Note: the PDK is modified. The flow below ran on ASAP7 with modified .lib files, in which the cells' delays, pin capacitances and power were randomly rescaled. The results are therefore not those of the original ASAP7. The other PDK files (.lef, .gds, wire RC) are unchanged.

==> config.mk <==
export PLATFORM = asap7
export DESIGN_NAME = ccff_bitstream_loader_flat
export DESIGN_NICKNAME = d
export VERILOG_FILES = /design/src/rtl/ccff_bitstream_loader_pkg.sv /design/src/rtl/ccff_bitstream_loader_if.sv /design/src/rtl/ccff_bitstream_loader_shift_unit.sv /design/src/rtl/ccff_bitstream_loader.sv /design/src/flat_wrapper.sv
export SDC_FILE = /design/constraint.sdc
export NUM_CORES = 1
export LEC_CHECK = 0
export BUFFER_PORTS_ARGS = -buffer_cell BUFx2_ASAP7_75t_R
export CORE_MARGIN = 1.5
export CORE_UTILIZATION = 56
export CORNER = TC
export CTS_CLUSTER_DIAMETER = 30
export DETAILED_ROUTE_END_ITERATION = 12
export GPL_ROUTABILITY_DRIVEN = 1
export PLACE_DENSITY = 0.8
export REMOVE_ABC_BUFFERS = 1
export SLEW_MARGIN = 20
export SYNTH_ARGS = -nofsm -noshare
export SYNTH_HDL_FRONTEND = slang
export SYNTH_SLANG_ARGS = --single-unit
export TC_NLDM_LIB_FILES = /design/modified/asap7sc7p5t_AO_RVT_TT_nldm_211120.lib /design/modified/asap7sc7p5t_INVBUF_RVT_TT_nldm_220122.lib /design/modified/asap7sc7p5t_OA_RVT_TT_nldm_211120.lib /design/modified/asap7sc7p5t_SIMPLE_RVT_TT_nldm_211120.lib /design/modified/asap7sc7p5t_SEQ_RVT_TT_nldm_220123.lib
export TNS_END_PERCENT = 1
==> constraint.sdc <==
# times in ps, capacitances in fF
create_clock -name prog_clk -period 960 [get_ports prog_clk]
set_input_delay 96 -clock prog_clk [delete_from_list [all_inputs] [get_ports prog_clk]]
set_output_delay 96 -clock prog_clk [all_outputs]
set_load 5 [all_outputs]
==> src/rtl/ccff_bitstream_loader_pkg.sv <==
// Shared types and geometry helper for the configuration-chain loader.
package ccff_loader_pkg;

    typedef enum logic [1:0] {
        ST_IDLE,
        ST_FETCH,
        ST_SHIFT,
        ST_DONE
    } ccff_ld_state_t;

    typedef struct packed {
        int unsigned words;
        int unsigned last_bits;
    } ccff_geom_t;

    // Words per pass, and how many low bits of the final word reach the chain.
    function automatic ccff_geom_t ccff_geom(input int unsigned chain_len, input int unsigned word_w);
        ccff_geom_t g;
        g.words     = (chain_len + word_w - 1) / word_w;
        g.last_bits = chain_len - word_w * (g.words - 1);
        return g;
    endfunction

endpackage

==> src/rtl/ccff_bitstream_loader_if.sv <==
// Host word handshake into the configuration-chain loader.
interface ccff_bitstream_loader_if #(
    parameter int unsigned WORD_W = 8
);
    logic              word_valid;
    logic [WORD_W-1:0] word_data;
    logic              word_ready;

    modport master (output word_valid, output word_data, input word_ready);
    modport slave  (input word_valid, input word_data, output word_ready);
endinterface

==> src/rtl/ccff_bitstream_loader_shift_unit.sv <==
// Word shift register with in-word bit counter; head_bit is the registered chain head.
module ccff_shift_unit #(
    parameter int unsigned WORD_W    = 8,
    parameter int unsigned LAST_BITS = WORD_W
) (
    input  logic              prog_clk,
    input  logic              prog_reset,
    input  logic              load,
    input  logic              shift,
    input  logic              last_word,
    input  logic [WORD_W-1:0] load_data,
    output logic              head_bit,
    output logic              last_bit
);
    localparam int unsigned   BW       = $clog2(WORD_W);
    localparam logic [BW-1:0] FULL_IDX = BW'(WORD_W - 1);
    localparam logic [BW-1:0] LAST_IDX = BW'(LAST_BITS - 1);

    logic [WORD_W-1:0] sreg;
    logic [BW-1:0]     bit_idx;

    // A load in the last-bit slot overrides the shift so the next word follows without a bubble.
    always_ff @(posedge prog_clk) begin
        if (prog_reset) begin
            sreg    <= '0;
            bit_idx <= '0;
        end else if (load) begin
            sreg    <= load_data;
            bit_idx <= '0;
        end else if (shift) begin
            sreg    <= {1'b0, sreg[WORD_W-1:1]};
            bit_idx <= bit_idx + 1'b1;
        end
    end

    assign head_bit = sreg[0];
    assign last_bit = (bit_idx == (last_word ? LAST_IDX : FULL_IDX));
endmodule

==> src/rtl/ccff_bitstream_loader.sv <==
// Configuration-chain head driver: host words serialized LSB-first onto ccff_head.
// Define CCFF_READBACK_EN for a two-pass load with ccff_tail readback compare.
module ccff_bitstream_loader
    import ccff_loader_pkg::*;
#(
    parameter int unsigned CHAIN_LEN = 64,
    parameter int unsigned WORD_W    = 8
) (
    input  logic                    prog_clk,
    input  logic                    prog_reset,
    input  logic                    start,
    ccff_bitstream_loader_if.slave  host,
    output logic                    ccff_head,
    output logic                    ccff_shift_en,
    input  logic                    ccff_tail,
    output logic                    busy,
    output logic                    done,
    output logic                    error
);
`ifdef CCFF_READBACK_EN
    localparam bit READBACK = 1'b1;
`else
    localparam bit READBACK = 1'b0;
`endif

    localparam ccff_geom_t      GEOM       = ccff_geom(CHAIN_LEN, WORD_W);
    localparam int unsigned     LAST_BITS  = GEOM.last_bits;
    localparam int unsigned     TW         = $clog2(CHAIN_LEN + 1);
    localparam logic [TW-1:0]   LAST_START = TW'(CHAIN_LEN - LAST_BITS);

    ccff_ld_state_t state_q, state_d;
    logic [TW-1:0]  total_cnt;
    logic           pass_q;
    logic           error_q;
    logic           shift_en_q;
    logic           ready, load, shift;
    logic           last_bit, last_word, pass_final;

    assign last_word  = (total_cnt >= LAST_START);
    assign pass_final = !READBACK || pass_q;

    ccff_shift_unit #(
        .WORD_W    (WORD_W),
        .LAST_BITS (LAST_BITS)
    ) u_shift (
        .prog_clk   (prog_clk),
        .prog_reset (prog_reset),
        .load       (load),
        .shift      (shift),
        .last_word  (last_word),
        .load_data  (host.word_data),
        .head_bit   (ccff_head),
        .last_bit   (last_bit)
    );

    always_comb begin
        state_d = state_q;
        ready   = 1'b0;
        load    = 1'b0;
        shift   = 1'b0;
        done    = 1'b0;
        case (state_q)
            ST_IDLE: if (start) state_d = ST_FETCH;
            ST_FETCH: begin
                ready = 1'b1;
                if (host.word_valid) begin
                    load    = 1'b1;
                    state_d = ST_SHIFT;
                end
            end
            ST_SHIFT: begin
                shift = 1'b1;
                if (last_bit) begin
                    if (last_word) begin
                        state_d = pass_final ? ST_DONE : ST_FETCH;
                    end else begin
                        ready = 1'b1;
                        if (host.word_valid) load = 1'b1;
                        else                 state_d = ST_FETCH;
                    end
                end
            end
            ST_DONE: begin
                done    = 1'b1;
                state_d = ST_IDLE;
            end
            default: state_d = ST_IDLE;
        endcase
    end

    always_ff @(posedge prog_clk) begin
        if (prog_reset) begin
            state_q    <= ST_IDLE;
            total_cnt  <= '0;
            pass_q     <= 1'b0;
            error_q    <= 1'b0;
            shift_en_q <= 1'b0;
        end else begin
            state_q    <= state_d;
            shift_en_q <= (state_d == ST_SHIFT);
            if (state_q == ST_IDLE && start) begin
                total_cnt <= '0;
                pass_q    <= 1'b0;
                error_q   <= 1'b0;
            end else if (shift) begin
                if (last_bit && last_word && !pass_final) begin
                    total_cnt <= '0;
                    pass_q    <= 1'b1;
                end else begin
                    total_cnt <= total_cnt + 1'b1;
                end
                // Tail shows the previous pass's bit at the same stream position.
                if (READBACK && pass_q && (ccff_tail != ccff_head)) error_q <= 1'b1;
            end
        end
    end

    assign host.word_ready = ready;
    assign ccff_shift_en   = shift_en_q;
    assign busy            = (state_q == ST_FETCH) || (state_q == ST_SHIFT);
    assign error           = error_q;
endmodule
==> src/flat_wrapper.sv <==
// flat-port wrapper written by rule: the top's interface ports become plain ports
module ccff_bitstream_loader_flat import ccff_loader_pkg::*;
#(
    parameter int unsigned CHAIN_LEN = 64,
    parameter int unsigned WORD_W    = 8
)
  (prog_clk, prog_reset, start, ccff_head, ccff_shift_en, ccff_tail, busy, done, error, host_word_valid, host_word_data, host_word_ready);
  ccff_bitstream_loader_if #(.WORD_W(WORD_W)) host_i ();
  input  logic prog_clk;
  input  logic prog_reset;
  input  logic start;
  output logic ccff_head;
  output logic ccff_shift_en;
  input  logic ccff_tail;
  output logic busy;
  output logic done;
  output logic error;
  input wire logic [$bits(host_i.word_valid)-1:0] host_word_valid;
  input wire logic [$bits(host_i.word_data)-1:0] host_word_data;
  output wire logic [$bits(host_i.word_ready)-1:0] host_word_ready;
  assign host_i.word_valid = host_word_valid;
  assign host_i.word_data = host_word_data;
  assign host_word_ready = host_i.word_ready;
  ccff_bitstream_loader #(.CHAIN_LEN(CHAIN_LEN), .WORD_W(WORD_W)) u_core (.prog_clk(prog_clk), .prog_reset(prog_reset), .start(start), .host(host_i), .ccff_head(ccff_head), .ccff_shift_en(ccff_shift_en), .ccff_tail(ccff_tail), .busy(busy), .done(done), .error(error));
endmodule
==> asap7_excerpts/config.mk <==
# Some lines of asap7/config.mk
# A value set with ?= is a default, which the design's own settings replace.
export DONT_USE_CELLS          = *x1p*_ASAP7* *xp*_ASAP7*
export DONT_USE_CELLS          += SDF* ICG*
export IO_PLACER_H             ?= M4
export IO_PLACER_V             ?= M5
export PLACE_DENSITY ?= 0.60
export MIN_ROUTING_LAYER       ?= M2
export MIN_CLK_ROUTING_LAYER   ?= M4
export MAX_ROUTING_LAYER       ?= M7
==> asap7_excerpts/tech.lef <==
# Some lines of asap7/lef/asap7_tech_1x_201209.lef
LAYER M2
  TYPE ROUTING ;
  DIRECTION HORIZONTAL ;
  WIDTH 0.018 ;
  PITCH 0.045 0.036 ;
END M2
LAYER M3
  TYPE ROUTING ;
  DIRECTION VERTICAL ;
  PITCH 0.036 ;
  WIDTH 0.018 ;
END M3
LAYER M4
  TYPE ROUTING ;
  DIRECTION HORIZONTAL ;
  PITCH 0.048 ;
  WIDTH 0.024 ;
END M4
LAYER M5
  TYPE ROUTING ;
  DIRECTION VERTICAL ;
  PITCH 0.048 ;
  WIDTH 0.024 ;
END M5
LAYER M6
  TYPE ROUTING ;
  DIRECTION HORIZONTAL ;
  PITCH 0.064 ;
  WIDTH 0.032 ;
END M6
LAYER M7
  TYPE ROUTING ;
  DIRECTION VERTICAL ;
  PITCH 0.064 ;
  WIDTH 0.032 ;
  TYPE ROUTING ;
  DIRECTION VERTICAL ;
END M7
# Some lines of asap7/lef/asap7sc7p5t_28_R_1x_220121a.lef
SITE asap7sc7p5t
  CLASS CORE ;
  SIZE 0.054 BY 0.270 ;
END asap7sc7p5t
==> asap7_excerpts/setRC.tcl <==
# Some lines of asap7/setRC.tcl
# kohm/um and fF/um, for estimates until the routed wires are extracted.
set_layer_rc -layer M2 -resistance 4.62311E-02 -capacitance 1.84542E-01
set_layer_rc -layer M3 -resistance 3.63251E-02 -capacitance 1.53955E-01
set_layer_rc -layer M4 -resistance 2.03083E-02 -capacitance 1.89434E-01
set_layer_rc -layer M5 -resistance 1.93005E-02 -capacitance 1.71593E-01
set_layer_rc -layer M6 -resistance 1.18619E-02 -capacitance 1.76146E-01
set_layer_rc -layer M7 -resistance 1.25311E-02 -capacitance 1.47030E-01
set_wire_rc -signal -resistance 3.23151E-02 -capacitance 1.73323E-01
set_wire_rc -clock -resistance 5.13971E-02 -capacitance 1.44549E-01
==> asap7_excerpts/modified/cells.lib <==
/* modified .lib (not the original values) */
/* Excerpt of the modified library that the flow read. Cells: for some kinds of gate, the type with
   the most total area after synthesis of the first run. Some cells of the worst setup path after
   synthesis of the first run are included. Delay tables are given for some arcs of that path, cut
   to the rows and columns near its slews and loads. Of an arc's conditions, only those that set its
   delay on the path are kept. Further tables are examples, with their first few index points only.
   Units and nominal conditions, the same in each file, are given once. Other cells, attributes and
   tables are omitted. */
/* /design/modified/asap7sc7p5t_AO_RVT_TT_nldm_211120.lib (modified) */
library (asap7sc7p5t_AO_RVT_TT_nldm_211120) {
  delay_model : table_lookup;
  capacitive_load_unit (1,ff);
  leakage_power_unit : "1pW";
  time_unit : "1ps";
  voltage_unit : "1V";
  nom_voltage : 0.7;
  lu_table_template (delay_template_7x7_x1) {
    variable_1 : input_net_transition;
    variable_2 : total_output_net_capacitance;
  }
  cell (AO21x1_ASAP7_75t_R) {
    area : 0.08748;
    leakage_power () {
      value : 80.0798;
    }
    pin (Y) {
      direction : output;
      function : "(A1 * A2) + (B)";
      max_capacitance : 46.08;
      timing () {
        related_pin : "A1";
        timing_sense : positive_unate;
        timing_type : combinational;
        cell_rise (delay_template_7x7_x1) {
          index_1 ("5, 10, 20");
          index_2 ("0.72, 1.44");
          values ( \
            "18.8479, 22.5473", \
            "20.1003, 23.7979", \
            "22.4008, 26.1023" \
          );
        }
      }
    }
    pin (A1) {
      direction : input;
      capacitance : 0.500422;
      rise_capacitance : 0.500422;
      fall_capacitance : 0.492731;
    }
    pin (A2) {
      direction : input;
      capacitance : 0.513018;
      rise_capacitance : 0.513018;
      fall_capacitance : 0.512649;
    }
    pin (B) {
      direction : input;
      capacitance : 0.513663;
      rise_capacitance : 0.508059;
      fall_capacitance : 0.513663;
    }
  }
}
/* /design/modified/asap7sc7p5t_INVBUF_RVT_TT_nldm_220122.lib (modified) */
library (asap7sc7p5t_INVBUF_RVT_TT_nldm_211120) {
  lu_table_template (delay_template_7x7_x1) {
    variable_1 : input_net_transition;
    variable_2 : total_output_net_capacitance;
  }
  cell (BUFx12f_ASAP7_75t_R) {
    area : 0.26244;
    pin (Y) {
      direction : output;
      function : "A";
      max_capacitance : 368.64;
      timing () {
        related_pin : "A";
        timing_sense : positive_unate;
        timing_type : combinational;
        cell_rise (delay_template_7x7_x1) {
          index_1 ("20, 40, 80, 160");
          index_2 ("5.76, 11.52");
          values ( \
            "25.2425, 28.4595", \
            "31.3275, 34.628", \
            "39.6911, 43.1292", \
            "50.7249, 54.4768" \
          );
        }
      }
    }
    pin (A) {
      direction : input;
      capacitance : 1.82745;
      rise_capacitance : 1.82745;
      fall_capacitance : 1.8263;
    }
  }
  cell (BUFx6f_ASAP7_75t_R) {
    area : 0.1458;
    leakage_power () {
      value : 200.543;
    }
    pin (Y) {
      direction : output;
      function : "A";
      max_capacitance : 184.32;
    }
    pin (A) {
      direction : input;
      capacitance : 0.938239;
      rise_capacitance : 0.937318;
      fall_capacitance : 0.938239;
    }
  }
  cell (INVx1_ASAP7_75t_R) {
    area : 0.04374;
    leakage_power () {
      value : 40.4155;
    }
    pin (Y) {
      direction : output;
      function : "!A";
      max_capacitance : 46.08;
    }
    pin (A) {
      direction : input;
      capacitance : 0.725316;
      rise_capacitance : 0.725316;
      fall_capacitance : 0.724987;
    }
  }
  cell (INVx4_ASAP7_75t_R) {
    area : 0.08748;
    pin (Y) {
      direction : output;
      function : "!A";
      max_capacitance : 184.32;
      timing () {
        related_pin : "A";
        timing_sense : negative_unate;
        timing_type : combinational;
        cell_fall (delay_template_7x7_x1) {
          index_1 ("10, 20");
          index_2 ("2.88, 5.76");
          values ( \
            "12.6432, 16.9756", \
            "16.5655, 22.3345" \
          );
        }
      }
    }
    pin (A) {
      direction : input;
      capacitance : 2.73365;
      rise_capacitance : 2.73324;
      fall_capacitance : 2.73365;
    }
  }
}
/* /design/modified/asap7sc7p5t_OA_RVT_TT_nldm_211120.lib (modified) */
library (asap7sc7p5t_OA_RVT_TT_nldm_211120) {
  lu_table_template (delay_template_7x7_x1) {
    variable_1 : input_net_transition;
    variable_2 : total_output_net_capacitance;
  }
  cell (OA21x2_ASAP7_75t_R) {
    area : 0.10206;
    leakage_power () {
      value : 106.693;
    }
    pin (Y) {
      direction : output;
      function : "(A1 * B) + (A2 * B)";
      max_capacitance : 92.16;
      timing () {
        related_pin : "A1";
        timing_sense : positive_unate;
        timing_type : combinational;
        cell_rise (delay_template_7x7_x1) {
          index_1 ("5, 10");
          index_2 ("1.44, 2.88, 5.76");
          values ( \
            "34.2869, 40.2817, 50.6866", \
            "36.7591, 42.7498, 53.1419" \
          );
        }
      }
    }
    pin (A1) {
      direction : input;
      capacitance : 0.593512;
      rise_capacitance : 0.585445;
      fall_capacitance : 0.593512;
    }
    pin (A2) {
      direction : input;
      capacitance : 0.625833;
      rise_capacitance : 0.624799;
      fall_capacitance : 0.625833;
    }
    pin (B) {
      direction : input;
      capacitance : 0.61274;
      rise_capacitance : 0.61274;
      fall_capacitance : 0.604669;
    }
  }
}
/* /design/modified/asap7sc7p5t_SIMPLE_RVT_TT_nldm_211120.lib (modified) */
library (asap7sc7p5t_SIMPLE_RVT_TT_nldm_211120) {
  lu_table_template (delay_template_7x7_x1) {
    variable_1 : input_net_transition;
    variable_2 : total_output_net_capacitance;
  }
  power_lut_template (power_template_7x7_x1) {
    variable_1 : input_transition_time;
    variable_2 : total_output_net_capacitance;
  }
  cell (AND2x2_ASAP7_75t_R) {
    area : 0.08748;
    pin (Y) {
      direction : output;
      function : "(A * B)";
      max_capacitance : 92.16;
      timing () {
        related_pin : "B";
        timing_sense : positive_unate;
        timing_type : combinational;
        cell_rise (delay_template_7x7_x1) {
          index_1 ("10, 20, 40");
          index_2 ("1.44, 2.88");
          values ( \
            "25.04, 29.3304", \
            "28.6672, 32.926", \
            "34.7309, 39.0938" \
          );
        }
      }
    }
    pin (A) {
      direction : input;
      capacitance : 0.531659;
      rise_capacitance : 0.531659;
      fall_capacitance : 0.517113;
    }
    pin (B) {
      direction : input;
      capacitance : 0.578954;
      rise_capacitance : 0.578627;
      fall_capacitance : 0.578954;
    }
  }
  cell (AND3x1_ASAP7_75t_R) {
    area : 0.08748;
    leakage_power () {
      value : 65.494;
    }
    pin (Y) {
      direction : output;
      function : "(A * B * C)";
      max_capacitance : 46.08;
      internal_power () {
        related_pin : "C";
        rise_power (power_template_7x7_x1) {
          index_1 ("5, 10");
          index_2 ("0.72, 1.44");
          values ( \
            "0.0576899, 0.0602064", \
            "0.0557928, 0.058194" \
          );
        }
      }
    }
    pin (A) {
      direction : input;
      capacitance : 0.648731;
      rise_capacitance : 0.648012;
      fall_capacitance : 0.648731;
    }
    pin (B) {
      direction : input;
      capacitance : 0.608317;
      rise_capacitance : 0.608317;
      fall_capacitance : 0.595211;
    }
    pin (C) {
      direction : input;
      capacitance : 0.607519;
      rise_capacitance : 0.607519;
      fall_capacitance : 0.593205;
    }
  }
  cell (NAND2x1_ASAP7_75t_R) {
    area : 0.08748;
    leakage_power () {
      value : 50.1795;
    }
    pin (Y) {
      direction : output;
      function : "(!A) + (!B)";
      max_capacitance : 46.08;
      timing () {
        related_pin : "A";
        timing_sense : negative_unate;
        timing_type : combinational;
        cell_rise (delay_template_7x7_x1) {
          index_1 ("5, 10");
          index_2 ("0.72, 1.44");
          values ( \
            "15.6694, 20.1454", \
            "18.2597, 22.8825" \
          );
        }
      }
    }
    pin (A) {
      direction : input;
      capacitance : 1.16842;
      rise_capacitance : 1.16842;
      fall_capacitance : 1.12569;
    }
    pin (B) {
      direction : input;
      capacitance : 1.16859;
      rise_capacitance : 1.16683;
      fall_capacitance : 1.16859;
    }
  }
  cell (NOR2x1_ASAP7_75t_R) {
    area : 0.08748;
    leakage_power () {
      value : 60.7265;
    }
    pin (Y) {
      direction : output;
      function : "(!A * !B)";
      max_capacitance : 46.08;
      timing () {
        related_pin : "A";
        timing_sense : negative_unate;
        timing_type : combinational;
        cell_rise (delay_template_7x7_x1) {
          index_1 ("5, 10");
          index_2 ("0.72, 1.44");
          values ( \
            "12.155, 15.8294", \
            "14.1242, 17.8276" \
          );
        }
      }
    }
    pin (A) {
      direction : input;
      capacitance : 0.811102;
      rise_capacitance : 0.780632;
      fall_capacitance : 0.811102;
    }
    pin (B) {
      direction : input;
      capacitance : 0.823916;
      rise_capacitance : 0.823916;
      fall_capacitance : 0.821915;
    }
  }
  cell (OR3x1_ASAP7_75t_R) {
    area : 0.08748;
    leakage_power () {
      value : 46.4297;
    }
    pin (Y) {
      direction : output;
      function : "(A) + (B) + (C)";
      max_capacitance : 46.08;
      internal_power () {
        related_pin : "C";
        rise_power (power_template_7x7_x1) {
          index_1 ("5, 10, 20");
          index_2 ("0.72, 1.44");
          values ( \
            "0.0956324, 0.0996336", \
            "0.0921064, 0.0960333", \
            "0.0884364, 0.0915069" \
          );
        }
      }
    }
    pin (A) {
      direction : input;
      capacitance : 0.520528;
      rise_capacitance : 0.520528;
      fall_capacitance : 0.518683;
    }
    pin (B) {
      direction : input;
      capacitance : 0.486695;
      rise_capacitance : 0.476734;
      fall_capacitance : 0.486695;
    }
    pin (C) {
      direction : input;
      capacitance : 0.486946;
      rise_capacitance : 0.476056;
      fall_capacitance : 0.486946;
    }
  }
  cell (OR4x1_ASAP7_75t_R) {
    area : 0.10206;
    pin (Y) {
      direction : output;
      function : "(A) + (B) + (C) + (D)";
      max_capacitance : 46.08;
      timing () {
        related_pin : "D";
        timing_sense : positive_unate;
        timing_type : combinational;
        cell_fall (delay_template_7x7_x1) {
          index_1 ("40, 80, 160");
          index_2 ("1.44, 2.88, 5.76");
          values ( \
            "55.9638, 63.7747, 76.9146", \
            "61.9425, 70.0632, 83.4177", \
            "70.4908, 78.9189, 92.6684" \
          );
        }
      }
    }
    pin (A) {
      direction : input;
      capacitance : 0.524634;
      rise_capacitance : 0.524634;
      fall_capacitance : 0.521398;
    }
    pin (B) {
      direction : input;
      capacitance : 0.485632;
      rise_capacitance : 0.476145;
      fall_capacitance : 0.485632;
    }
    pin (C) {
      direction : input;
      capacitance : 0.482044;
      rise_capacitance : 0.472586;
      fall_capacitance : 0.482044;
    }
    pin (D) {
      direction : input;
      capacitance : 0.499164;
      rise_capacitance : 0.488217;
      fall_capacitance : 0.499164;
    }
  }
  cell (OR5x1_ASAP7_75t_R) {
    area : 0.11664;
    pin (Y) {
      direction : output;
      function : "(A) + (B) + (C) + (D) + (E)";
      max_capacitance : 46.08;
      timing () {
        related_pin : "A";
        timing_sense : positive_unate;
        timing_type : combinational;
        cell_fall (delay_template_7x7_x1) {
          index_1 ("10, 20");
          index_2 ("2.88, 5.76");
          values ( \
            "58.7879, 72.9151", \
            "61.2483, 75.3735" \
          );
        }
      }
    }
    pin (A) {
      direction : input;
      capacitance : 0.454662;
      rise_capacitance : 0.454662;
      fall_capacitance : 0.453461;
    }
    pin (B) {
      direction : input;
      capacitance : 0.413307;
      rise_capacitance : 0.403177;
      fall_capacitance : 0.413307;
    }
    pin (C) {
      direction : input;
      capacitance : 0.411845;
      rise_capacitance : 0.401425;
      fall_capacitance : 0.411845;
    }
    pin (D) {
      direction : input;
      capacitance : 0.4124;
      rise_capacitance : 0.402196;
      fall_capacitance : 0.4124;
    }
    pin (E) {
      direction : input;
      capacitance : 0.445231;
      rise_capacitance : 0.434288;
      fall_capacitance : 0.445231;
    }
  }
  cell (TIELOx1_ASAP7_75t_R) {
    area : 0.04374;
    leakage_power () {
      value : 1.29136;
    }
    pin (L) {
      direction : output;
      function : "0";
    }
  }
  cell (XOR2x2_ASAP7_75t_R) {
    area : 0.16038;
    leakage_power () {
      value : 177.078;
    }
    pin (Y) {
      direction : output;
      function : "(A * !B) + (!A * B)";
      max_capacitance : 92.16;
      timing () {
        related_pin : "B";
        timing_sense : negative_unate;
        timing_type : combinational;
        when : "A";
        cell_rise (delay_template_7x7_x1) {
          index_1 ("20, 40");
          index_2 ("1.44, 2.88, 5.76");
          values ( \
            "45.2873, 49.8354, 57.6464", \
            "52.3388, 56.9659, 64.7719" \
          );
        }
      }
    }
    pin (A) {
      direction : input;
      capacitance : 1.04975;
      rise_capacitance : 0.956628;
      fall_capacitance : 1.04975;
    }
    pin (B) {
      direction : input;
      capacitance : 1.10812;
      rise_capacitance : 1.10812;
      fall_capacitance : 1.09934;
    }
  }
}
/* /design/modified/asap7sc7p5t_SEQ_RVT_TT_nldm_220123.lib (modified) */
library (asap7sc7p5t_SEQ_RVT_TT_nldm_220123) {
  lu_table_template (delay_template_7x7) {
    variable_1 : input_net_transition;
    variable_2 : total_output_net_capacitance;
  }
  power_lut_template (passive_power_template_7x1) {
    variable_1 : input_transition_time;
  }
  cell (DFFHQNx1_ASAP7_75t_R) {
    area : 0.2916;
    leakage_power () {
      value : 181.492;
    }
    pin (QN) {
      direction : output;
      function : "IQN";
      max_capacitance : 46.08;
      timing () {
        related_pin : "CLK";
        timing_sense : non_unate;
        timing_type : rising_edge;
        cell_rise (delay_template_7x7) {
          index_1 ("5, 10, 20");
          index_2 ("1.44, 2.88, 5.76");
          values ( \
            "80.7433, 93.124, 113.884", \
            "83.4439, 95.8274, 116.584", \
            "88.5291, 100.911, 121.67" \
          );
        }
      }
    }
    pin (CLK) {
      direction : input;
      capacitance : 0.422515;
      rise_capacitance : 0.422276;
      fall_capacitance : 0.422515;
      internal_power () {
        when : "(!D * !QN)";
        fall_power (passive_power_template_7x1) {
          index_1 ("5, 10, 20");
          values ( \
            "0.482023, 0.47914, 0.474185" \
          );
        }
      }
    }
    pin (D) {
      direction : input;
      capacitance : 0.497352;
      rise_capacitance : 0.497352;
      fall_capacitance : 0.494578;
    }
    ff (IQN,IQNN) {
      clocked_on : "CLK";
      next_state : "!D";
    }
  }
}
The following results are with the modified .lib, not the original.
Use of the excerpt's cells after synthesis of the first run
Cells by type: DFFHQNx1 (number 21, total area 6.124 µm²); AND3x1 (number 24, total area 2.100 µm²); OR3x1 (number 13, total area 1.137 µm²); NOR2x1 (number 11, total area 0.962 µm²); NAND2x1 (number 9, total area 0.787 µm²); XOR2x2 (number 4, total area 0.642 µm²); INVx1 (number 11, total area 0.481 µm²); AND2x2 (number 5, total area 0.437 µm²); OA21x2 (number 3, total area 0.306 µm²); BUFx6f (number 2, total area 0.292 µm²); BUFx12f (number 1, total area 0.262 µm²); OR4x1 (number 2, total area 0.204 µm²); AO21x1 (number 2, total area 0.175 µm²); OR5x1 (number 1, total area 0.117 µm²); INVx4 (number 1, total area 0.087 µm²); TIELOx1 (number 1, total area 0.044 µm²); types not in the excerpt (10) (number 12, total area 1.312 µm²); total (number 123, total area 15.469 µm²).

Cell delays on the worst setup path before layout of the first run
Ideal clock, no wire load.

Path kind: reg-to-reg. Launch clock arrival: 0.0 ps.

Arcs: DFFHQNx1 (pins CLK->QN, edge in and out rise->rise, input slew 0.0 ps, load 1.83 fF, arc delay 81.4 ps, output arrival 81.4 ps); BUFx12f (pins A->Y, edge in and out rise->rise, input slew 43.9 ps, load 9.23 fF, arc delay 34.1 ps, output arrival 115.5 ps); INVx4 (pins A->Y, edge in and out rise->fall, input slew 16.5 ps, load 2.94 fF, arc delay 15.3 ps, output arrival 130.8 ps); OR5x1 (pins A->Y, edge in and out fall->fall, input slew 15.7 ps, load 3.21 fF, arc delay 61.8 ps, output arrival 192.6 ps); OR4x1 (pins D->Y, edge in and out fall->fall, input slew 40.3 ps, load 1.69 fF, arc delay 57.4 ps, output arrival 250.0 ps); XOR2x2 (pins B->Y, edge in and out fall->rise, input slew 25.7 ps, load 0.58 fF, arc delay 44.6 ps, output arrival 294.6 ps); AND2x2 (pins B->Y, edge in and out rise->rise, input slew 12.0 ps, load 0.50 fF, arc delay 23.0 ps, output arrival 317.6 ps).

Arrival: 317.6 ps. Required time: 928.6 ps. Setup slack: 611.0 ps.

The following results are with the modified .lib, not the original.
==> results of run 1 <==
==> synth_stat cells, drive strengths merged <==
library cell  number
OR2                1
OA22               1
OA21               3
OAI21              1
OR5                1
OR4                2
NAND2              9
AO32               1
AND3              25
BUF                6
DFFHQN            21
AOI21              1
AND4               1
OR3               13
NOR2              11
INV               13
OAI22              1
AO21               2
TIELO              1
XOR2               4
AND2               5
==> report_power, final <==
part	switching (mW)	internal, mW
registers	0.000835	0.0221
logic	0.00372	0.00189
clock network	0.00688	0.00389
total	0.0114	0.0279
==> sequential cells by signal, indices dropped and copies added (netlist names) <==
name / flops
u_core.ccff_shift_en: 1
u_core.u_shift.sreg: 8
u_core.total_cnt: 7
u_core.u_shift.bit_idx: 3
u_core.state_q: 2
==> critical path, delay by kind of cell (launching register included) <==
family                 cells  cell delay, ps
DFF                        1             140
buffers and inverters      2              92
and+or+nand+nor            1              59
AOI/OAI and AO/OA          1              32
==> area by class of cell <==
class	instances	area share, %
multi-input cells	82	45.70
flip-flops and latches	21	35.41
repair buffers	16	6.745
well taps	38	6.408
inverters	13	3.626
clock buffers	4	1.855
tie cells	1	0.2530
==> metrics by stage <==
step | utilization [%] | hold slack (ps) | power [mW] | instances
2_1_floorplan | - | 87.39 | 0.02797 | 117
3_3_place_gp | 63.16 | 89.26 | 0.02955 | 171
3_5_place_dp | 63.16 | 90.65 | 0.02964 | 171
4_1_cts | 64.35 | 48.23 | 0.03959 | 175
5_1_grt | 64.35 | 44.43 | 0.04079 | 175
6_report | 64.35 | 49.05 | 0.03936 | 175
==> layer usage <==
layer	vias up	global-route usage (%)	wire length [um]
M4	10	2.119	24
M6	0	0	0
M7	-	0	0
M1	436	-	-
M2	521	10.16	95
M3	53	8.471	105
M5	0	1.969	10
==> logic make-up after synthesis <==
| kind of cell | Yosys count | synth area share, % |
|---|---|---|
| AOI/OAI and AO/OA | 10 | 7.257 |
| xor gates and xnor gates | 4 | 4.147 |
| buffers and inverters | 19 | 9.048 |
| DFF | 21 | 39.59 |
| other | 1 | 0.2828 |
| and+or+nand+nor | 68 | 39.68 |
==> worst max path at each step <==
stage                                  from                   end
after global placement    u_core.state_q[0]  u_core.ccff_shift_en
after detailed placement  u_core.state_q[0]  u_core.ccff_shift_en
after global routing      u_core.state_q[1]       host_word_ready
after floorplan           u_core.state_q[0]   u_core.total_cnt[6]
final                     u_core.state_q[1]       host_word_ready
after CTS                 u_core.state_q[1]       host_word_ready
==> PnR_summary.wiki, run 1 <==
{| class="wikitable"
! Metric !! Value
|-
| Outcome || finished, final reports clean
|-
| End point of the most critical hold path || u_core.state_q[0]
|-
| Cell chain of the critical path || INVx2, AND4x1, AO32x1, BUFx2
|-
| Routed via count divided by cell count || ~6
|-
| All-Layer GR Usage || 4.627%
|-
| Count of standard-cell rows || 19
|-
| Clock latency reported for the late side of the worst-skew pair || ~57 ps
|-
| Count of warnings emitted by yosys || 1
|-
| Unrepaired setup endpoints after global routing || no
|-
| Min cycle time layout || approximately 480 ps
|-
| Startpoint of the worst-slack reg-to-reg timing path || u_core.state_q[1]
|-
| Number of slew-limit violations in the final report || 0
|-
| Starting DRC count in detailed routing || between 40 and 50
|-
| PD cells || 2276 nW/um2
|-
| Share of Yosys cell area claimed by the top area cell type || around two fifths
|-
| Horiz. Die Dim || approximately 8.3 um
|-
| Share of the cycle needed by the critical path after routing || 49.58%
|-
| Grt total ovfl || 0
|-
| Yosys top cell by area || DFFHQNx1_ASAP7_75t_R
|-
| Synthesized instance count || approximately 120
|-
| Critical register-to-register path endpoint || u_core.ccff_shift_en
|-
| Number of nets with antenna violations after detailed routing || 0
|-
| Most frequent cells in the layout || 24 x AND3x1_ASAP7_75t_R, 21 x DFFHQNx1_ASAP7_75t_R, 19 x BUFx2_ASAP7_75t_R
|-
| Critical hold path startpoint || prog_reset
|-
| Full die area || slightly below 70 um2
|-
| Final weighted congestion of routability-driven global placement || around 0.47
|-
| Final HPWL from detailed placement || 183.2 um
|-
| Max-Slew Margin vs Limit || a little over half
|-
| Vias || ~1000
|-
| Post-synthesis sequential area ratio || roughly two fifths
|-
| Slew at the pin closest to its max-slew limit || between 150 and 200 ps
|-
| Sequential cell area in the final layout || 6.124 um2
|-
| CP max stage cell || DFFHQNx1_ASAP7_75t_R
|-
| Total Negative Setup Slacks || 0 ps
|-
| Count of different cell masters after synthesis || 26
|-
| TritonCTS clock tree || built
|-
| Startpoint type of the worst setup path || register
|-
| Boundary Pins || 19
|-
| Pin count of the biggest net entering global routing || 17
|-
| Detailed-route DRC error count || 0
|-
| Global-route wire length before repair || ~420 um
|-
| Multi-input gate area in the final layout || just under 8 um2
|-
| Number of cells on the worst hold path || 2
|-
| Most common library cell in the layout ignoring fill and taps || AND3x1_ASAP7_75t_R
|-
| Synthesized cell area || 15.47 um2
|-
| Top cells by area in the synthesized netlist || DFFHQNx1_ASAP7_75t_R 40%, AND3x1_ASAP7_75t_R 14%, OR3x1_ASAP7_75t_R 7.4%
|-
| WP data required || 864 ps
|-
| Seq cells post-synth || 21
|-
| Setup CP Type || register to output pin
|-
| Peak per-stage delay on the critical path || between 100 and 150 ps
|-
| Reg clk slew, reported paths || 41 ps
|-
| Pre-CTS setup slack || about 540 ps
|-
| Clock root cell || BUFx2_ASAP7_75t_R
|-
| Slack of the worst reg-to-reg path || about 540 ps
|-
| Post-DR wirelength/cell || between 1 and 1.5 um
|-
| Number of setup violations in the final report || 0
|-
| Maximum ir drop on the vdd rail || roughly 1 mV
|-
| Final wirelength || about 240 um
|-
| Initial core utilization || 57.57%
|-
| Port-buffer cells || 16
|-
| Fraction of final layout cells with drive strength greater than 1 || about 27%
|-
| Total number of H-tree levels || 1
|-
| Post-route clock skew || approximately 5 ps
|-
| Hold violation count in the final report || 0
|-
| Critical Path Sink Type || output pin
|-
| Max-cap viol count || 0
|-
| Worst min-delay path class || primary input to register
|-
| Filler Cells Inserted || between 150 and 200
|-
| Nets || between 150 and 200
|-
| ANT cells || 0
|-
| Clock Path Buffers || 2
|-
| Final non-filler cell area || between 15 and 20 um2
|-
| Synthesis-to-layout area growth || 11.78%
|-
| Placement Cell Area || 16.97 um2
|-
| Vias in the first global route || 993
|-
| Number of setup buffers added after CTS || 0
|-
| Critical-path maximum fanout || 9
|-
| Height of the die || approximately 8.3 um
|-
| Number of cells on the worst reg-to-reg path || 5
|-
| Highest clock rate || ~2.1 GHz
|-
| Post-CTS resize count || 0
|-
| Detailed-routing iteration count for the pre-antenna-repair pass || 2
|-
| Core footprint || 26.87 um2
|-
| Number of hold buffers added after CTS || 0
|-
| Static leakage || roughly 10 nW
|-
| Number of buffers created by CTS || 3
|-
| Synthesized area per cell || approximately 0.13 um2
|-
| Sinks on Clock Net || 21
|-
| Fin worst setup slack || around 480 ps
|-
| Arrival @ worst endpoint || ~380 ps
|}
No activity file was read; power rests on OpenSTA's default activity.
==> inputs of run 2 (changes only) <==
CORE_UTILIZATION = 55   (was 56)
PLACE_DENSITY = 0.79   (was 0.8)
clock period = 500 ps   (was 960 ps; I/O delays follow)
The following results are with the modified .lib, not the original.
==> PnR_summary.wiki, run 2 (synthesis results as in run 1) <==
{| class="wikitable"
! Metric !! Value
|-
| Outcome || finished, final reports clean (unchanged)
|-
| Clock latency reported for the late side of the worst-skew pair || 57 ps (about the same)
|-
| Top Registers || u_core.u_shift.sreg (8), u_core.total_cnt (7), u_core.u_shift.bit_idx (3) (unchanged)
|-
| Critical-path maximum fanout || 8 (was 9)
|-
| Number of cells on the worst reg-to-reg path || 5 (unchanged)
|-
| Sinks on Clock Net || 21 (unchanged)
|-
| Number of setup violations in the final report || 0 (unchanged)
|-
| Startpoint type of the worst setup path || register (unchanged)
|-
| All-Layer GR Usage || 4.474% (was 4.627%)
|-
| Post-DR wirelength/cell || 1.373 um (was 1.349 um)
|-
| Max-Slew Margin vs Limit || 69.42% (was 52.22%)
|-
| Clock Path Buffers || 2 (unchanged)
|-
| Static leakage || 10.17 nW (was 10.03 nW)
|-
| CP max stage cell || DFFHQNx1_ASAP7_75t_R (unchanged)
|-
| Max-cap viol count || 0 (unchanged)
|-
| Grt total ovfl || 0 (unchanged)
|-
| Total Negative Setup Slacks || 0 ps (unchanged)
|-
| Arrival @ worst endpoint || 336 ps (was 380 ps)
|-
| Fraction of final layout cells with drive strength greater than 1 || 28.06% (was 27.01%)
|-
| Final wirelength || 243 um (was 236 um)
|-
| Height of the die || 8.303 um (was 8.255 um)
|-
| Critical Path Sink Type || output pin (unchanged)
|-
| Vias in the first global route || 1038 (was 993)
|-
| TritonCTS clock tree || built (unchanged)
|-
| Min cycle time layout || 385.6 ps
|-
| Peak per-stage delay on the critical path || 113 ps (was 140 ps)
|-
| Worst min-delay path class || primary input to register (unchanged)
|-
| Pin count of the biggest net entering global routing || 17 (unchanged)
|-
| Post-route clock skew || 4.488 ps (was 5.103 ps)
|-
| Final HPWL from detailed placement || 190.8 um (was 183.2 um)
|-
| Setup CP Type || register to output pin (unchanged)
|-
| Count of standard-cell rows || 19 (unchanged)
|-
| Maximum ir drop on the vdd rail || 2.788 mV (was 1.004 mV)
|-
| Highest clock rate || 2.593 GHz
|-
| Core footprint || 26.87 um2 (unchanged)
|-
| Slew at the pin closest to its max-slew limit || 97.84 ps (was 152.9 ps)
|-
| WP data required || 450 ps (was 864 ps)
|-
| Hold violation count in the final report || 0 (unchanged)
|-
| End point of the most critical hold path || u_core.state_q[0] (unchanged)
|-
| Most common library cell in the layout ignoring fill and taps || AND3x1_ASAP7_75t_R (unchanged)
|-
| Detailed-route DRC error count || 0 (unchanged)
|-
| PD cells || 4249 nW/um2 (was 2276 nW/um2)
|-
| Number of hold buffers added after CTS || 0 (unchanged)
|-
| Vias || 1039 (was 1020)
|-
| Unrepaired setup endpoints after global routing || no (unchanged)
|-
| Startpoint of the worst-slack reg-to-reg timing path || u_core.state_q[0] (was u_core.state_q[1])
|-
| Synthesis-to-layout area growth || 12.63% (was 11.78%)
|-
| Number of slew-limit violations in the final report || 0 (unchanged)
|-
| Routed via count divided by cell count || 5.870 (was 5.829)
|-
| Boundary Pins || 19 (unchanged)
|-
| Share of the cycle needed by the critical path after routing || about 77%
|-
| Detailed-routing iteration count for the pre-antenna-repair pass || 2 (unchanged)
|-
| Most frequent cells in the layout || 24 x AND3x1_ASAP7_75t_R, 21 x DFFHQNx1_ASAP7_75t_R, 19 x BUFx2_ASAP7_75t_R (unchanged)
|-
| Number of cells on the worst hold path || 2 (unchanged)
|-
| Starting DRC count in detailed routing || 16 (was 42)
|-
| Full die area || 68.94 um2 (was 68.15 um2)
|-
| Total number of H-tree levels || 1 (unchanged)
|-
| Horiz. Die Dim || 8.303 um (was 8.255 um)
|-
| Port-buffer cells || 16 (unchanged)
|-
| ANT cells || 0 (unchanged)
|-
| Critical register-to-register path endpoint || u_core.ccff_shift_en (unchanged)
|-
| Post-CTS resize count || 0 (unchanged)
|-
| Core Util, Final || 64.84% (was 64.35%)
|-
| Number of buffers created by CTS || 3 (unchanged)
|-
| Global-route wire length before repair || 401 um (was 416 um)
|-
| Number of nets with antenna violations after detailed routing || 0 (unchanged)
|-
| Initial core utilization || 57.57% (unchanged)
|-
| Nets || 153 (was 151)
|-
| Cell chain of the critical path || BUFx3, AND4x1, AO32x1, BUFx2 (was INVx2, AND4x1, AO32x1, BUFx2)
|-
| Final weighted congestion of routability-driven global placement || 0.4948 (was 0.4700)
|-
| Filler Cells Inserted || 156 (was 153)
|-
| Reg clk slew, reported paths || 41 ps (about the same)
|-
| Critical hold path startpoint || prog_reset (unchanged)
|-
| Largest register by flop count || u_core.u_shift.sreg (unchanged)
|-
| Largest register FFs || 8 (unchanged)
|-
| Clock root cell || BUFx2_ASAP7_75t_R (unchanged)
|-
| Slack of the worst reg-to-reg path || 131 ps (was 543 ps)
|-
| Overall power || 74.04 uW (was 39.36 uW)
|-
| Number of setup buffers added after CTS || 0 (unchanged)
|}
-- run 2: changes by cell type in the layout (fill, tap and decap cells not counted) --
cell and delta:
BUFx3_ASAP7_75t_R +2, BUFx4_ASAP7_75t_R -1, INVx2_ASAP7_75t_R +1
-- run 2: routing by layer --
layer	track usage, %	routed length [um]	share of wire, %
M2	9.004	91	37
M3	8.921	117	48
M4	2.222	21	8.6
M5	1.709	14	5.8
M6	0	0	0
M7	0	0	0
-- run 2: report_power, final --
group          internal (mW)  switching [mW]  total (mW)  leakage [nW]
combinational        0.00388         0.00803      0.0119          6.39
sequential            0.0425        0.000809      0.0433          3.64
clock                0.00511          0.0137      0.0188         0.141
total                 0.0515          0.0226      0.0740          10.2
-- run 2: worst max-delay path by stage --
stage / startpoint / end / cells after the start
after floorplan: u_core.state_q[0] / u_core.total_cnt[6] / 5
after global placement: u_core.state_q[0] / u_core.ccff_shift_en / 5
after detailed placement: u_core.state_q[0] / u_core.ccff_shift_en / 5
after CTS: u_core.state_q[0] / host_word_ready / 4
after global routing: u_core.state_q[0] / host_word_ready / 4
final: u_core.state_q[0] / host_word_ready / 4
-- run 2: layout make-up --
type,instances,area (um2),area share [%]
multi-input combinational,82,7.902,45.36
sequential,21,6.124,35.15
timing repair buffer,18,1.341,7.699
tap,38,1.108,6.360
inverter,13,0.6269,3.598
clock buffer,3,0.2187,1.255
clock inverter,1,0.05832,0.3347
tie,1,0.04374,0.2510
-- run 2: through the flow --
stage | worst slack [ps] | std cells | hold WS [ps] | area (um2)
after floorplan | 104.7 | 117 | 44.49 | 14.70
after global placement | 133.8 | 173 | 76.79 | 17.15
after detailed placement | 131.5 | 173 | 77.21 | 17.15
after CTS | 112.6 | 177 | 0.8083 | 17.42
after global routing | 102.4 | 177 | 0.1647 | 17.42
final | 114.4 | 177 | 2.667 | 17.42
-- run 2: worst max-delay path, delay by kind of cell (launching register included) --
family,cells,cell delay (ps)
flops,1,113
buf+inv,2,84
simple gates,1,51
compound gates,1,30
==> inputs of run 3 (changes only) <==
CORE_UTILIZATION = 50   (was 55)
PLACE_DENSITY = 0.76   (was 0.79)
clock period = 340 ps   (was 500 ps; I/O delays follow)
The following results are with the modified .lib, not the original.
==> PnR_summary.wiki, run 3 (synthesis results as in run 1) <==
{| class="wikitable"
! Metric !! Value
|-
| Synthesis-to-layout area growth || 27.71% (was 12.63%)
|-
| Fin worst setup slack || -5.960 ps (was 114.4 ps)
|-
| Top Registers || u_core.u_shift.sreg (8), u_core.total_cnt (7), u_core.u_shift.bit_idx (3) (unchanged)
|-
| Global-route wire length before repair || 470 um (was 401 um)
|-
| Number of buffers created by CTS || 3 (unchanged)
|-
| Largest register by flop count || u_core.u_shift.sreg (unchanged)
|-
| Detailed-routing iteration count for the pre-antenna-repair pass || 2 (unchanged)
|-
| Clock root cell || BUFx2_ASAP7_75t_R (unchanged)
|-
| Reg clk slew, reported paths || 44 ps (was 41 ps)
|-
| Nets || 175 (was 153)
|-
| Port-buffer cells || 16 (unchanged)
|-
| Critical register-to-register path endpoint || u_core.total_cnt[5] (was u_core.ccff_shift_en)
|-
| Pin count of the biggest net entering global routing || 13 (was 17)
|-
| Outcome || finished with violations (was finished, final reports clean)
|-
| Core footprint || 29.74 um2 (was 26.87 um2)
|-
| PD cells || 5760 nW/um2 (was 4249 nW/um2)
|-
| Hold violation count in the final report || 0 (unchanged)
|-
| Max-cap viol count || 0 (unchanged)
|-
| Peak per-stage delay on the critical path || 94 ps (was 113 ps)
|-
| Most frequent cells in the layout || 24 x AND3x1_ASAP7_75t_R, 21 x DFFHQNx1_ASAP7_75t_R, 19 x BUFx2_ASAP7_75t_R (unchanged)
|-
| Height of the die || 8.562 um (was 8.303 um)
|-
| Buf+Inv Stages, Crit Path || 3 (was 2)
|-
| Final HPWL from detailed placement || 205.3 um (was 190.8 um)
|-
| Critical Path Sink Type || register (was output pin)
|-
| Detailed-route DRC error count || 0 (unchanged)
|-
| Vias in the first global route || 1151 (was 1038)
|-
| Core Util, Final || 66.42% (was 64.84%)
|-
| Count of standard-cell rows || 20 (was 19)
|-
| Internal power || 78.44 uW (was 51.47 uW)
|-
| Horiz. Die Dim || 8.562 um (was 8.303 um)
|-
| Post-route clock skew || 4.709 ps (was 4.488 ps)
|-
| TritonCTS clock tree || built (unchanged)
|-
| Highest clock rate || 2.891 GHz
|-
| Total number of H-tree levels || 1 (unchanged)
|-
| Routed via count divided by cell count || 5.682 (was 5.870)
|-
| Grt total ovfl || 0 (unchanged)
|-
| Overall power || 113.8 uW (was 74.04 uW)
|-
| Arrival @ worst endpoint || 388 ps (was 336 ps)
|-
| Slew at the pin closest to its max-slew limit || 95.07 ps (was 97.84 ps)
|-
| Initial core utilization || 52.01% (was 57.57%)
|-
| Worst min-delay path class || primary input to register (unchanged)
|-
| CP startpoint || u_core.state_q[0] (unchanged)
|-
| Boundary Pins || 19 (unchanged)
|-
| All-Layer GR Usage || 4.710% (was 4.474%)
|-
| Number of setup violations in the final report || 6 (was 0)
|-
| Static leakage || 12.70 nW (was 10.17 nW)
|-
| Proportion of power drawn by combinational gates || 18.9% (was 16.1%)
|-
| Starting DRC count in detailed routing || 4 (was 16)
|-
| Cell chain of the critical path || BUFx3, INVx4, OR5x1, BUFx6f, OR3x1, NAND2x1, AND3x1 (was BUFx3, AND4x1, AO32x1, BUFx2)
|-
| Net Sw Frac || 31.06% (was 30.46%)
|-
| Critical hold path startpoint || host_word_data[7] (was prog_reset)
|-
| Final wirelength || 269 um (was 243 um)
|-
| Number of cells on the worst reg-to-reg path || 7 (was 5)
|-
| Largest register FFs || 8 (unchanged)
|-
| Failing checks || negative setup slack
|-
| Critical-path maximum fanout || 3 (was 8)
|-
| Max-Slew Margin vs Limit || 70.29% (was 69.42%)
|-
| Sequential cell fraction of total power || 55.6% (was 58.5%)
|-
| Fraction of final layout cells with drive strength greater than 1 || 37.89% (was 28.06%)
|-
| Min cycle time layout || ~350 ps
|-
| Clock latency reported for the late side of the worst-skew pair || 59 ps (was 57 ps)
|-
| Setup CP Type || register to register (was register to output pin)
|-
| Most common library cell in the layout ignoring fill and taps || AND3x1_ASAP7_75t_R (unchanged)
|-
| Maximum ir drop on the vdd rail || 2.675 mV (was 2.788 mV)
|-
| Switching power || 35.34 uW (was 22.55 uW)
|-
| Startpoint type of the worst setup path || register (unchanged)
|-
| Full die area || 73.31 um2 (was 68.94 um2)
|-
| Worst setup path endpoint || u_core.total_cnt[5] (was host_word_ready)
|-
| Unrepaired setup endpoints after global routing || yes (was no)
|-
| Final weighted congestion of routability-driven global placement || 0.4769 (was 0.4948)
|-
| Clock Path Buffers || 2 (unchanged)
|-
| Post-DR wirelength/cell || 1.338 um (was 1.373 um)
|-
| Part of the power in the clock network || 25.5% (was 25.4%)
|-
| Number of slew-limit violations in the final report || 0 (unchanged)
|-
| ANT cells || 0 (unchanged)
|-
| WP data required || 382 ps (was 450 ps)
|-
| CP max stage cell || DFFHQNx1_ASAP7_75t_R (unchanged)
|-
| Number of nets with antenna violations after detailed routing || 0 (unchanged)
|-
| Kind of cell adding the most delay to the critical path || simple AND/OR/NAND/NOR gates (was flip-flops)
|-
| Sinks on Clock Net || 21 (unchanged)
|-
| Total Negative Setup Slacks || -14.68 ps (was 0 ps)
|-
| Stages on worst setup path || 7 (was 4)
|-
| Vias || 1142 (was 1039)
|-
| Startpoint of the worst-slack reg-to-reg timing path || u_core.state_q[0] (unchanged)
|-
| Slack of the worst reg-to-reg path || -6 ps (was 131 ps)
|-
| Share of the cycle needed by the critical path after routing || 101.8%
|}
-- run 3: changes by cell type in the layout (fill, tap and decap cells not counted), sizes merged --
cell / delta
BUF: +22
-- run 3: how the worst min path moves through the flow --
stage          cells past startpoint                endpoint
2_1_floorplan                      1       u_core.state_q[0]
6_report                           3  u_core.u_shift.sreg[7]
5_1_grt                            3  u_core.u_shift.sreg[7]
3_5_place_dp                       2       u_core.state_q[0]
4_1_cts                            3       u_core.state_q[0]
3_3_place_gp                       2       u_core.state_q[0]
-- run 3: per-layer routing --
metal	GRT usage [%]	routed length [um]	up-vias
M2	9.428	102	596
M4	1.568	16	17
M5	2.582	17	0
M3	9.388	132	45
M6	0	0	0
M1	-	-	484
M7	0	0	-
-- run 3: timing repair --
item	CTS	global route
setup endpoints to repair	8	15
pin swaps	7	4
setup buffers	6	0
hold endpoints to repair	1	0
hold buffers	1	0
resized for setup	4	0
-- run 3: tightest hold or removal path: stages --
cell	delay, ps
BUFx2_ASAP7_75t_R	20
NAND2x1_ASAP7_75t_R	21
OAI22x1_ASAP7_75t_R	18
-- run 3: area by class of cell --
class / instances / area (um2)
inverter: 13 / 0.6269
multi-input combinational: 82 / 7.902
clock buffer: 3 / 0.2187
tap: 40 / 1.166
tie: 1 / 0.04374
sequential: 21 / 6.124
fill: 162 / 9.987
clock inverter: 1 / 0.05832
timing repair buffer: 40 / 3.616
-- run 3: power groups by stage --
stage	sequential, mW	clock, mW	combinational, mW
global placement	0.0664	0	0.0197
CTS	0.0633	0.0295	0.0215
global route	0.0633	0.0313	0.0225
floorplan	0.0675	0	0.0114
finish	0.0632	0.0291	0.0215
detailed placement	0.0664	0	0.0199
-- run 3: per-stage QoR --
step / hold slack [ps] / worst slack, ps / cell area (um2) / std cells
floorplan: 28.49 / -55.26 / 14.70 / 117
finish: 4.124 / -5.960 / 19.76 / 201
global placement: 61.01 / -1.709 / 18.69 / 190
detailed placement: 61.31 / -4.702 / 18.69 / 190
CTS: 3.165 / -3.694 / 19.76 / 201
global route: 2.059 / -17.94 / 19.76 / 201
